**src/rtl/alu_writeback.sv**
```systemverilog
// ALU writeback stage: one-entry pending result P, 8x16 register file, carry/zero flags,
// forwarding read ports. Latency: forwardable after accept edge, committed one edge later.
// Backpressure: alu_ready drops only while P is blocked by a load to another register. Option: REG0_ZERO_EN.
module alu_writeback #(
   parameter int NREGS = 8,
   parameter int W     = 16,
   localparam int AW   = $clog2(NREGS)
) (
   input  logic          clk,
   input  logic          rst_n,
   input  logic          alu_valid,
   output logic          alu_ready,
   input  logic [W-1:0]  alu_out,
   input  logic          alu_c_out,
   input  logic [AW-1:0] alu_dest,
   input  logic          alu_flags_we,
   input  logic          ld_valid,
   input  logic [AW-1:0] ld_dest,
   input  logic [W-1:0]  ld_data,
   input  logic [AW-1:0] ra_addr,
   input  logic [AW-1:0] rb_addr,
   output logic [W-1:0]  ra_data,
   output logic [W-1:0]  rb_data,
   output logic          carry_flag,
   output logic          zero_flag,
   output logic          pend_valid
);

   logic          p_vld_q, p_vld_d;
   logic [W-1:0]  p_dat_q, p_dat_d;
   logic [AW-1:0] p_dst_q, p_dst_d;
   logic          p_c_q,   p_c_d;
   logic          p_fwe_q, p_fwe_d;
   logic          carry_q, carry_d;
   logic          zero_q,  zero_d;
   logic [W-1:0]  rf_q [NREGS];

   logic          p_retire;
   logic          accept;
   logic          wr_en;
   logic [AW-1:0] wr_addr;
   logic [W-1:0]  wr_dat;
   logic          fwd_a, fwd_b;

   // A load to P's own register is younger, so P retires with its write squashed.
   always_comb begin
      alu_ready = !p_vld_q || !ld_valid || (ld_dest == p_dst_q);
      p_retire  = p_vld_q && (!ld_valid || (ld_dest == p_dst_q));
      accept    = alu_valid && alu_ready;
   end

   always_comb begin
      p_vld_d = p_vld_q;
      p_dat_d = p_dat_q;
      p_dst_d = p_dst_q;
      p_c_d   = p_c_q;
      p_fwe_d = p_fwe_q;
      if (accept) begin
         p_vld_d = 1'b1;
         p_dat_d = alu_out;
         p_dst_d = alu_dest;
         p_c_d   = alu_c_out;
         p_fwe_d = alu_flags_we;
      end else if (p_retire) begin
         p_vld_d = 1'b0;
      end
   end

   always_comb begin
      wr_en   = 1'b0;
      wr_addr = '0;
      wr_dat  = '0;
      if (ld_valid) begin
         wr_en   = 1'b1;
         wr_addr = ld_dest;
         wr_dat  = ld_data;
      end else if (p_vld_q) begin
         wr_en   = 1'b1;
         wr_addr = p_dst_q;
         wr_dat  = p_dat_q;
      end
`ifdef REG0_ZERO_EN
      if (wr_addr == '0) begin
         wr_en = 1'b0;
      end
`endif
   end

   always_comb begin
      carry_d = carry_q;
      zero_d  = zero_q;
      if (p_retire && p_fwe_q) begin
         carry_d = p_c_q;
         zero_d  = (p_dat_q == '0);
      end
   end

   always_comb begin
`ifdef REG0_ZERO_EN
      fwd_a   = p_vld_q && (p_dst_q == ra_addr) && (p_dst_q != '0);
      fwd_b   = p_vld_q && (p_dst_q == rb_addr) && (p_dst_q != '0);
      ra_data = fwd_a ? p_dat_q : rf_q[ra_addr];
      rb_data = fwd_b ? p_dat_q : rf_q[rb_addr];
      if (ra_addr == '0) begin
         ra_data = '0;
      end
      if (rb_addr == '0) begin
         rb_data = '0;
      end
`else
      fwd_a   = p_vld_q && (p_dst_q == ra_addr);
      fwd_b   = p_vld_q && (p_dst_q == rb_addr);
      ra_data = fwd_a ? p_dat_q : rf_q[ra_addr];
      rb_data = fwd_b ? p_dat_q : rf_q[rb_addr];
`endif
   end

   always_ff @(posedge clk or negedge rst_n) begin
      if (!rst_n) begin
         p_vld_q <= 1'b0;
         p_dat_q <= '0;
         p_dst_q <= '0;
         p_c_q   <= 1'b0;
         p_fwe_q <= 1'b0;
         carry_q <= 1'b0;
         zero_q  <= 1'b0;
         for (int i = 0; i < NREGS; i++) begin
            rf_q[i] <= '0;
         end
      end else begin
         p_vld_q <= p_vld_d;
         p_dat_q <= p_dat_d;
         p_dst_q <= p_dst_d;
         p_c_q   <= p_c_d;
         p_fwe_q <= p_fwe_d;
         carry_q <= carry_d;
         zero_q  <= zero_d;
         if (wr_en) begin
            rf_q[wr_addr] <= wr_dat;
         end
      end
   end

   assign carry_flag = carry_q;
   assign zero_flag  = zero_q;
   assign pend_valid = p_vld_q;

endmodule
```
**config.mk**
```make
export PLATFORM = ihp-sg13g2
export DESIGN_NAME = alu_writeback
export DESIGN_NICKNAME = d
export VERILOG_FILES = /design/src/rtl/alu_writeback.sv
export SDC_FILE = /design/constraint.sdc
export NUM_CORES = 1
export LEC_CHECK = 0
export CAP_MARGIN = 20
export CORE_MARGIN = 22
export CORE_UTILIZATION = 66
export CTS_BUF_LIST = sg13g2_buf_8
export CTS_CLUSTER_SIZE = 8
export DETAILED_ROUTE_END_ITERATION = 8
export DONT_BUFFER_PORTS = 1
export GPL_ROUTABILITY_DRIVEN = 0
export PLACE_DENSITY = 0.85
export SYNTH_ARGS = -nofsm -noshare
export SYNTH_HDL_FRONTEND = slang
export SYNTH_SLANG_ARGS = --single-unit
```
**constraint.sdc**
```tcl
create_clock -name clk -period 2.8 [get_ports clk]
set_input_delay 0.56 -clock clk [delete_from_list [all_inputs] [get_ports clk]]
set_output_delay 0.56 -clock clk [all_outputs]
set_load 0.01 [all_outputs]
```
Word level (Yosys, flattened, before mapping)
Index checks and enable logic that the tools add are counted.

Flip-flop bits (word level): 152. Bits of input ports: 50. Word-level logic and storage cells: 57. Output and inout port bits: 36.

Equal/unequal tests: 3. Bitwise gates (word level): 3. Reductions and logical operators: 13. $lt $le $gt $ge: 4. Multiplexer cells: 19.

Operator list (number): two-way mux 16 bit (9); bitwise mux 128 bit (1); binary-select mux 16 bit (select 3 bit) (2); demux 16 bit (select 3 bit) (1); logical NOT 16 bit (1); greater-or-equal comparator 4 bit, second input constant (3); inverter 3 -> 4 bit (3); == test 3 bit (3); logical AND 1 bit (6); two-way mux 3 bit (2); less-than comparator 4 x 1 -> 1 bit, second input constant (1); two-way mux 1 bit (4); logical OR 1 bit (3); logical NOT 1 bit (2); nonzero test 2 bit (1).

Logic depth before layout (Yosys ltp)
Gate-level depths: netlist (run 1).

Word-level depth: 8. Mapped depth: 8. Depth with buffers taken out: 4.

Least setup slack after synthesis (run 1)
No wires, ideal clock.

Path kind: input to output. From: input port ra_addr[2]. To: output port ra_data[10]. Path buffers: 2. Setup slack: 929 ps. Stages: 5. Arrival: 1311 ps. Data required time: 2240 ps. Cell sequence: buf_4 > buf_2 > mux4_1 > a21oi_1 > a21oi_1.

Cells in the longest elaborated chain, start to end: 5. Elaborated cells on any way between the ends: 7. Classes of those cells: eq/ne: 1; mux: 4; bitwise: 1; reduce/logical: 1.

RTL lines: from (decl) (RTL line 20) `input logic [AW-1:0] ra_addr,`; inverter 3 -> 4 bit (implied by the code) (RTL line 113) `ra_data = fwd_a ? p_dat_q : rf_q[ra_addr];`; binary-select mux 16 bit (select 3 bit) (RTL line 113); two-way mux 16 bit (implied by the code) (2 in a row) (RTL line 113); two-way mux 16 bit * (RTL line 113); to (decl) (RTL line 22) `output logic [W-1:0] ra_data,`.

Every way passes the cells marked *; elsewhere a longest branch is shown, timed or not. The select of a mux whose other input is x is not followed.

Worst setup path after layout (run 1)
From: register p_dst_q[2]. To: output port ra_data[9].

Cells in the longest elaborated chain, start to end: 3.

RTL lines: from (decl) (RTL line 31) `logic [AW-1:0] p_dst_q, p_dst_d;`; from (signal assigned) (RTL line 133) `p_dst_q <= p_dst_d;`; == test 3 bit (RTL line 111) `fwd_a = p_vld_q && (p_dst_q == ra_addr);`; logical AND 1 bit (RTL line 111); two-way mux 16 bit (RTL line 113).

Every way passes these cells.

==> impl_metrics.toml, run 1 <==
[worst_setup_path]
arrival_ps = 1660
reg2reg_from = "pend_valid"
path_buf_inv = 3
worstPathCellList = "xnor2_1 -> nand4_1 -> buf_1 -> buf_2 -> buf_1 -> nor2_1 -> a21oi_1"
critPathKind = "register to primary output"
worstReg2RegEnd = "rf_q[28]"
slowest_stage = "dfrbpq_1"
slowest_delay_ps = 300
critPathCaptureType = "primary output"
required_ps = 2240
rr_worst_depth = 6
crit_family = "buffers and inverters"
reg2reg_slack_ps = 1060
startpoint_type = "register"
cp_common_cell = "buf_1"
path_max_fanout = 8

[timing]
fin_skew_ps = 8.67
maxSlewViolCount = 0
tightest_slew_ps = 550
min_period_over_period_pct = 79.3
fin_tns_setup_ps = 0
finalHoldViolCount = 0
slew_headroom_pct = 78.1
setup_viol = 0
period_needed_ps = 2220
drv_fanout = 1
rsz0062_at_grt = "no"
clock.fmax_ghz = 0.450

[global_route]
busiest_layer = "Metal2"
antenna_found_initial = 0
metal3_usage_pct = 15.8
grtUsagemetal4_pct = 0.294
use_metal2_pct = 24.5
grt_pass1_wl_mm = 44.0
grt_usage_pct = 9.89
overflow = 0
grt_pass1_vias = 5746
grt_max_degree = 153

[min_path]
hold_class = "register to register"
worstHoldPathCells = 1
min-delay-start = "p_c_q"
whs_endpoint = "carry_flag"

[synthesis]
yosysWarnings = 1
synth_nets = 721
yosys.area.top_type_share_pct = 47.0
syn-cell-area_um2 = 15800
synth_top_area_cell = "dfrbpq_1"
ys_types = 28
syn_avg_cell_area_um2 = 23.6
synth.area.top_cells = "dfrbpq_1, mux2_1, mux4_1, a21oi_1, buf_8"
ys_ff_latch = 152
ys_seq_area_share_pct = 47.0
synthCells = 671
yosysMostFrequentCell = "dfrbpq_1"
synth_common_cells = "dfrbpq_1, mux2_1, a21oi_1"
synth_flop_cell = "dfrbpq_1"

[cts]
post_cts_resize_count = 0
clock_latency_ps = 310
cts_setup_buffers = 0
cts.htree.levels = 5
cts_hold_repair.buffers = 0
clockRootBuffer = "buf_8"
cts_buffers = 49
tritoncts = "built"
clockBufferDepth = 3
cts.clk_slew.worst_paths_ps = 20
cts.sinks = 152

[power]
power_density_nw_per_um2 = 494
power_mw = 7.92
p_leak_nw = 593
clkPwrFrac_pct = 24.9
power_frac_seq_pct = 56.5
internal_power_mw = 6.24
combPwrFrac_pct = 18.6
ir_drop_uv = 3580
p_sw_mw = 1.68
sw_frac_of_total_pct = 21.2

[final_layout]
num_antenna_cells = 0
drive_gt1_share_pct = 8.36
final_area_um2 = 16100
area_growth_pct = 1.31
nets = 726

[run_status]
violations = "max-fanout violations"
outcome = "complete, but fails checks"

[route]
dr_total_vias = 5502
dr.first_iter.drc_count = 396
avgViaCountPerCell = 8.07
ant_nets = 0
drc = 0
dr.pass1.iters = 5
totalWireLength_mm = 29.1
avgRoutedWirePerCell_um = 42.6

[floorplanning]
initial_core_util_pct = 67.8
io_pins = 86
fp-row-count = 40
core_um2 = 23400
die_h_um = 199
well_tap_count = 0
die-width_um = 199
dieArea_um2 = 39600

[placement]
dp_hpwl_mm = 20.1
io_buffers = 0
placed_area_um2 = 14900

[flow_run]
max_cap_viol_count = 0
## kinds of logic after synthesis
group | Yosys count | synth area share, %
simple gates | 113 | 6.09
flops | 152 | 47.0
mux | 216 | 32.8
xor+xnor | 9 | 0.824
buf+inv | 94 | 8.28
compound gates | 87 | 5.01
## worst max-delay path by stage
stage,startpoint,endpoint,slack (ps),cells past startpoint
after floorplan,ra_addr[2],ra_data[10],930,5
after global placement,ra_addr[2],ra_data[10],710,6
after detailed placement,ra_addr[2],ra_data[10],630,6
after CTS,p_dst_q[1],ra_data[10],590,6
after global routing,p_dst_q[2],ra_data[10],490,6
final,p_dst_q[2],ra_data[9],580,7
## per-stage QoR
stage          hold WS [ps]  setup WS (ps)  instances  utilization (%)
6_report                323            578        682             68.7
5_1_grt                 336            486        682             68.7
4_1_cts                 322            588        682             68.7
3_5_place_dp            310            628        625             63.6
3_3_place_gp            309            709        625             63.6
2_1_floorplan           299            929        671                -
## cells in the final DEF, fill, tap and decap left out, drive strengths merged
| master | instances |
|---|---|
| xnor2 | 9 |
| and2 | 2 |
| a22oi | 1 |
| nand3 | 2 |
| nor3 | 1 |
| nand2b | 1 |
| nor2 | 38 |
| and4 | 1 |
| mux4 | 64 |
| nor2b | 35 |
| nand2 | 24 |
| nand4 | 2 |
| nor4 | 4 |
| inv | 25 |
| o21ai | 20 |
| dfrbpq | 152 |
| buf | 80 |
| a21oi | 65 |
| mux2 | 152 |
| nand3b | 3 |
| a21o | 1 |
## state kept, by name, indices dropped and copies added, names as in the netlist
name,cells
p_c_q,1
p_dst_q,3
p_dat_q,16
p_fwe_q,1
pend_valid,1
zero_flag,1
rf_q,128
carry_flag,1
## area by class of cell
| cell class | count | area (um^2) |
|---|---|---|
| Sequential cell | 152 | 7450 |
| Clock inverter | 8 | 43.5 |
| Fill cell | 914 | 7320 |
| Multi-Input combinational cell | 425 | 7090 |
| Inverter | 17 | 92.5 |
| Clock buffer | 49 | 1160 |
| Timing Repair Buffer | 31 | 227 |
## power by group through the flow
stage	Combinational, mW	Clock [mW]	Sequential (mW)
after floorplan	1.36	0	4.31
final	1.47	1.98	4.47
after global routing	1.58	2.07	4.54
after detailed placement	1.46	0	4.47
after global placement	1.41	0	4.43
after CTS	1.47	1.97	4.46
## layer usage
metal | routed length (um) | up-vias | share of wire, %
Metal5 | 23 | - | 0.079
Metal4 | 1230 | 4 | 4.2
Metal3 | 13100 | 202 | 45
Metal2 | 14700 | 2671 | 51
Metal1 | - | 2625 | -
No activity file was read; power rests on OpenSTA's default activity.
==> inputs of run 2 (changes only) <==
Settings changed: CORE_UTILIZATION 66 to 58, PLACE_DENSITY 0.85 to 0.79.
Clock period 2.8 ns to 1.95 ns, I/O delays scaled along.
==> impl_metrics.toml, run 2 (synthesis results as in run 1) <==
[route]
dr.first_iter.drc_count = 367
routed.top_layer = "Metal5"
avgViaCountPerCell = 8.09
drc = 0
route.metal3.wl_mm = 12.9
metal4_length_mm = 1.22
ant_nets = 0
wl_metal2_mm = 15.3
dr.pass1.iters = 4
avgRoutedWirePerCell_um = 42.6
dr_total_vias = 5589
totalWireLength_mm = 29.4

[power]
p_leak_nw = 797
power_density_nw_per_um2 = 703
power_frac_seq_pct = 56.5
p_sw_mw = 2.37
clkPwrFrac_pct = 24.8
internal_power_mw = 8.97
combPwrFrac_pct = 18.7
sw_frac_of_total_pct = 20.9
ir_drop_uv = 6000

[floorplanning]
initial_core_util_pct = 59.0
well_tap_count = 0
fp-row-count = 43
core_um2 = 26800
io_pins = 86
die-width_um = 209
dieArea_um2 = 43800
die_h_um = 209

[timing]
tightest_slew_ps = 514
fin_skew_ps = 5.51
drv_fanout = 1
setup_viol = 0
rsz0062_at_grt = "no"
worst_slack_ps = 126
fin_tns_setup_ps = 0
maxSlewViolCount = 0
slew_headroom_pct = 79.5
finalHoldViolCount = 0
period_needed_ps = 1820
min_period_over_period_pct = 93.5
clock.fmax_ghz = 0.548

[final_layout]
final_area_um2 = 16200
fin_util_pct = 60.2
top_register = "rf_q"
largest_register_ff_count = 128
num_antenna_cells = 0
area_growth_pct = 1.92
final_cell_mix = "dfrbpq_1, mux2_1, a21oi_1"
nets = 735
layout_commonest_cell = "dfrbpq_1"
drive_gt1_share_pct = 9.55
top_regs = "rf_q x128, p_dat_q x16, p_dst_q x3"

[min_path]
min-delay-start = "alu_valid"
worstHoldPathCells = 2
hold_class = "input pin to register"

[cts]
clockRootBuffer = "buf_8"
cts.htree.levels = 5
cts.clk_slew.worst_paths_ps = 30
clockBufferDepth = 3
cts.sinks = 152
clock_latency_ps = 300
cts_buffers = 49
tritoncts = "built"
post_cts_resize_count = 0

[worst_setup_path]
critPathKind = "register to primary output"
path_max_fanout = 8
rr_worst_depth = 5
critPathCaptureType = "primary output"
startpoint_type = "register"
slowest_stage = "dfrbpq_1"
slowest_delay_ps = 300
reg2reg_from = "pend_valid"
arrival_ps = 1430
required_ps = 1560
worstPathCellList = "xnor2_1 -> nand4_1 -> buf_2 -> buf_4 -> buf_1 -> nor2_1 -> a21oi_1"
setup.worst_path.start = "p_dst_q[1]"

[run_status]
violations = "max-fanout violations"
outcome = "complete, but fails checks"

[global_route]
grt_usage_pct = 8.88
grt_max_degree = 153
grt_pass1_vias = 5723
antenna_found_initial = 0
grt_pass1_wl_mm = 44.4
overflow = 0

[placement]
placed_area_um2 = 14900
io_buffers = 0
place_ws_ps = 262
dp_hpwl_mm = 20.4

[flow_run]
max_cap_viol_count = 0
run 2: changes by cell type in the layout (fill, tap and decap cells not counted):
| cell | delta |
|---|---|
| buf_2 | +6 |
| buf_4 | +3 |
run 2: worst paths after layout:
path / end / slack (ps)
min: pend_valid / 210
max reg2reg: rf_q[120] / 270
min reg2reg: p_c_q / 320
min in group asynchronous: rf_q[49] / 220
max in group asynchronous: p_dst_q[0] / 1570
max: rb_data[6] / 130
run 2: repair_timing:
item | in CTS | in global routing
hold buffers | 0 | 0
endpoints found under the setup margin | 0 | 17
hold endpoints to repair | 0 | 0
setup buffers | 0 | 5
run 2: power by group through the flow:
stage | sequential [mW] | combinational [mW] | clock, mW
6_report | 6.41 | 2.12 | 2.81
3_3_place_gp | 6.35 | 2.03 | 0
2_1_floorplan | 6.18 | 1.95 | 0
4_1_cts | 6.41 | 2.11 | 2.83
3_5_place_dp | 6.42 | 2.09 | 0
5_1_grt | 6.51 | 2.26 | 2.98
run 2: layout make-up:
| cell class | count | area, um^2 |
|---|---|---|
| fillers | 1223 | 10700 |
| flip-flops and latches | 152 | 7450 |
| multi-input cells | 425 | 7090 |
| clock buffers | 49 | 1160 |
| repair buffers | 40 | 325 |
| inverters | 17 | 92.5 |
| clock inverters | 8 | 43.5 |
run 2: per-layer routing:
layer	vias up	track usage [%]
Metal1	2647	-
Metal2	2741	22.8
Metal4	4	0.121
Metal5	-	0
Metal3	197	13.6
run 2: stage by stage:
step / power (mW) / hold WS [ps] / std cells
3_5_place_dp: 8.51 / 310 / 629
2_1_floorplan: 8.13 / 299 / 671
6_report: 11.3 / 206 / 691
4_1_cts: 11.3 / 187 / 686
5_1_grt: 11.8 / 190 / 691
3_3_place_gp: 8.38 / 307 / 629
run 2: critical path, delay by kind of cell (launching register included):
family                 cells  cell delay (ps)
XOR/XNOR                   1              140
buffers and inverters      3              360
AND/OR/NAND/NOR            2              230
AO/OA/AOI/OAI              1               90
flip-flops                 1              300
==> inputs of run 3 (changes only) <==
Settings changed: ABC_AREA from default to 1, SETUP_SLACK_MARGIN from default to 0.2, SKIP_LAST_GASP from default to 1.
==> impl_metrics.toml, run 3 <==
[worst_setup_path]
worstPathCellList = "xor2_1 -> nor2_2 -> nand2_2 -> buf_1 -> nand3_1 -> nand2_1"
critPathKind = "register to primary output"
required_ps = 1560
arrival_ps = 1270
critPathCaptureType = "primary output"
startpoint_type = "register"
setup.worst_path.start = "p_dst_q[1]"
path_buf_inv = 1
slowest_delay_ps = 250
reg2reg_from = "pend_valid"
path_max_fanout = 5
slowest_stage = "dfrbpq_1"
crit_family = "simple AND/OR/NAND/NOR gates"

[cts]
cts.sinks = 152
clockBufferDepth = 3
clockRootBuffer = "buf_8"
cts.htree.levels = 5
cts_buffers = 49
clock_latency_ps = 300
cts.clk_slew.worst_paths_ps = 20
cts_setup_buffers = 0
cts_hold_repair.buffers = 0
tritoncts = "built"

[final_layout]
num_antenna_cells = 0
top_regs = "rf_q x128, p_dat_q x16, p_dst_q x3"
nFillCells = 1401
largest_register_ff_count = 128
top_register = "rf_q"
layout_commonest_cell = "o21ai_1"
multi_input_area_um2 = 6980
area_growth_pct = 7.36
seqCellArea_um2 = 7450
drive_gt1_share_pct = 9.28
final_cell_mix = "o21ai_1, nand2_1, dfrbpq_1"
nets = 1251

[timing]
period_needed_ps = 1660
maxSlewViolCount = 0
setup_viol = 0
finalHoldViolCount = 0
drv_fanout = 1
fin_tns_setup_ps = 0
tightest_slew_ps = 611
rsz0062_at_grt = "yes"
clock.fmax_ghz = 0.602
min_period_over_period_pct = 85.2
slew_headroom_pct = 75.6
fin_skew_ps = 9.71

[power]
power_density_nw_per_um2 = 619
ir_drop_uv = 13200
power_mw = 10.5
p_leak_nw = 711

[synthesis]
synth_nets = 1199
ys_types = 20
yosysMostFrequentCell = "o21ai_1"
synth_common_cells = "o21ai_1, nand2_1, dfrbpq_1"
ys_seq_area_share_pct = 47.0
synth_top_area_cell = "dfrbpq_1"
ys_ff_latch = 152
synthCells = 1149
yosys.area.top_type_share_pct = 47.0
syn-cell-area_um2 = 15800
syn_avg_cell_area_um2 = 13.8
yosysWarnings = 1
synth.area.top_cells = "dfrbpq_1, o21ai_1, nand2_1, a21oi_1, nand3_1"
synth_flop_cell = "dfrbpq_1"

[floorplanning]
die-width_um = 209
io_pins = 86
die_h_um = 209
well_tap_count = 0
fp-row-count = 43
core_um2 = 26800
initial_core_util_pct = 59.0
dieArea_um2 = 43800

[min_path]
hold_class = "input pin to asynchronous set/reset pin"

[run_status]
outcome = "complete, but fails checks"
violations = "max-fanout violations"

[route]
dr.pass1.iters = 5
ant_nets = 0
dr.first_iter.drc_count = 836
dr_total_vias = 8715
avgRoutedWirePerCell_um = 31.3
totalWireLength_mm = 37.7
avgViaCountPerCell = 7.22
drc = 0

[global_route]
antenna_found_initial = 0
grt_usage_pct = 11.1
grt_pass1_wl_mm = 56.2
grt_max_degree = 153
grt_pass1_vias = 7936
overflow = 0

[flow_run]
max_cap_viol_count = 0

[placement]
io_buffers = 0
dp_hpwl_mm = 26.5
==> run 3: worst register-to-register path, stage by stage (launching register included) <==
cell and delay (ps):
dfrbpq_2 230, nand2_2 110, o21ai_1 320, inv_1 190, nand2_2 180, buf_1 210, nand2_1 120, o21ai_1 70
==> run 3: kinds of logic (layout without fill, tap and decap cells) <==
kind of cell	count (synthesis)	after routing	synth area share, %
AOI/OAI and AO/OA	406	406	23.4
xor gates and xnor gates	7	7	0.642
buffers and inverters	191	249	9.09
DFF	152	152	47.0
and+or+nand+nor	393	393	19.8
==> run 3: path summary, 6_finish.rpt <==
| path | endpoint | slack [ps] | cells after the start |
|---|---|---|---|
| worst max register to register | rf_q[26] | 370 | 7 |
| min in group clk | p_dat_q[9] | 200 | 2 |
| worst min-delay path | p_fwe_q | 200 | 0 |
| max in group asynchronous | rf_q[56] | 1620 | 0 |
| worst min register to register | rf_q[51] | 290 | 2 |
| worst max-delay path | rb_data[6] | 290 | 6 |
==> run 3: cell type report <==
class,instances,area share (%)
timing repair buffer,109,5.32
clock buffer,49,6.80
inverter,83,2.73
multi-input combinational,806,41.1
clock inverter,8,0.256
sequential,152,43.8
==> run 3: what timing repair did <==
| item | 4_1_cts | 5_1_grt |
|---|---|---|
| resized for setup | 11 | 23 |
| pin swaps | 0 | 2 |
| setup endpoints to repair | 32 | 32 |
==> run 3: metrics by stage <==
step	cells	instance area, um^2	setup slack (ps)	hold slack (ps)	util [%]
after floorplan	1149	15800	454	266	-
after global placement	1150	15700	208	276	58.6
after detailed placement	1150	15700	198	281	58.6
after CTS	1207	16900	204	183	63.1
after global routing	1207	17000	192	166	63.3
final	1207	17000	289	199	63.3
==> run 3: power breakdown <==
part	total (mW)	switching, mW	internal (mW)
Clock	2.86	1.01	1.85
Combinational	1.61	1.04	0.567
Sequential	6.05	0.514	5.53
Total	10.5	2.57	7.95
==> run 3: metal layers <==
layer	track usage (%)	routed length, um	vias up
Metal5	0	120	-
Metal2	27.5	17700	4076
Metal4	0.594	3180	24
Metal3	17.5	16700	521
Metal1	-	-	4094
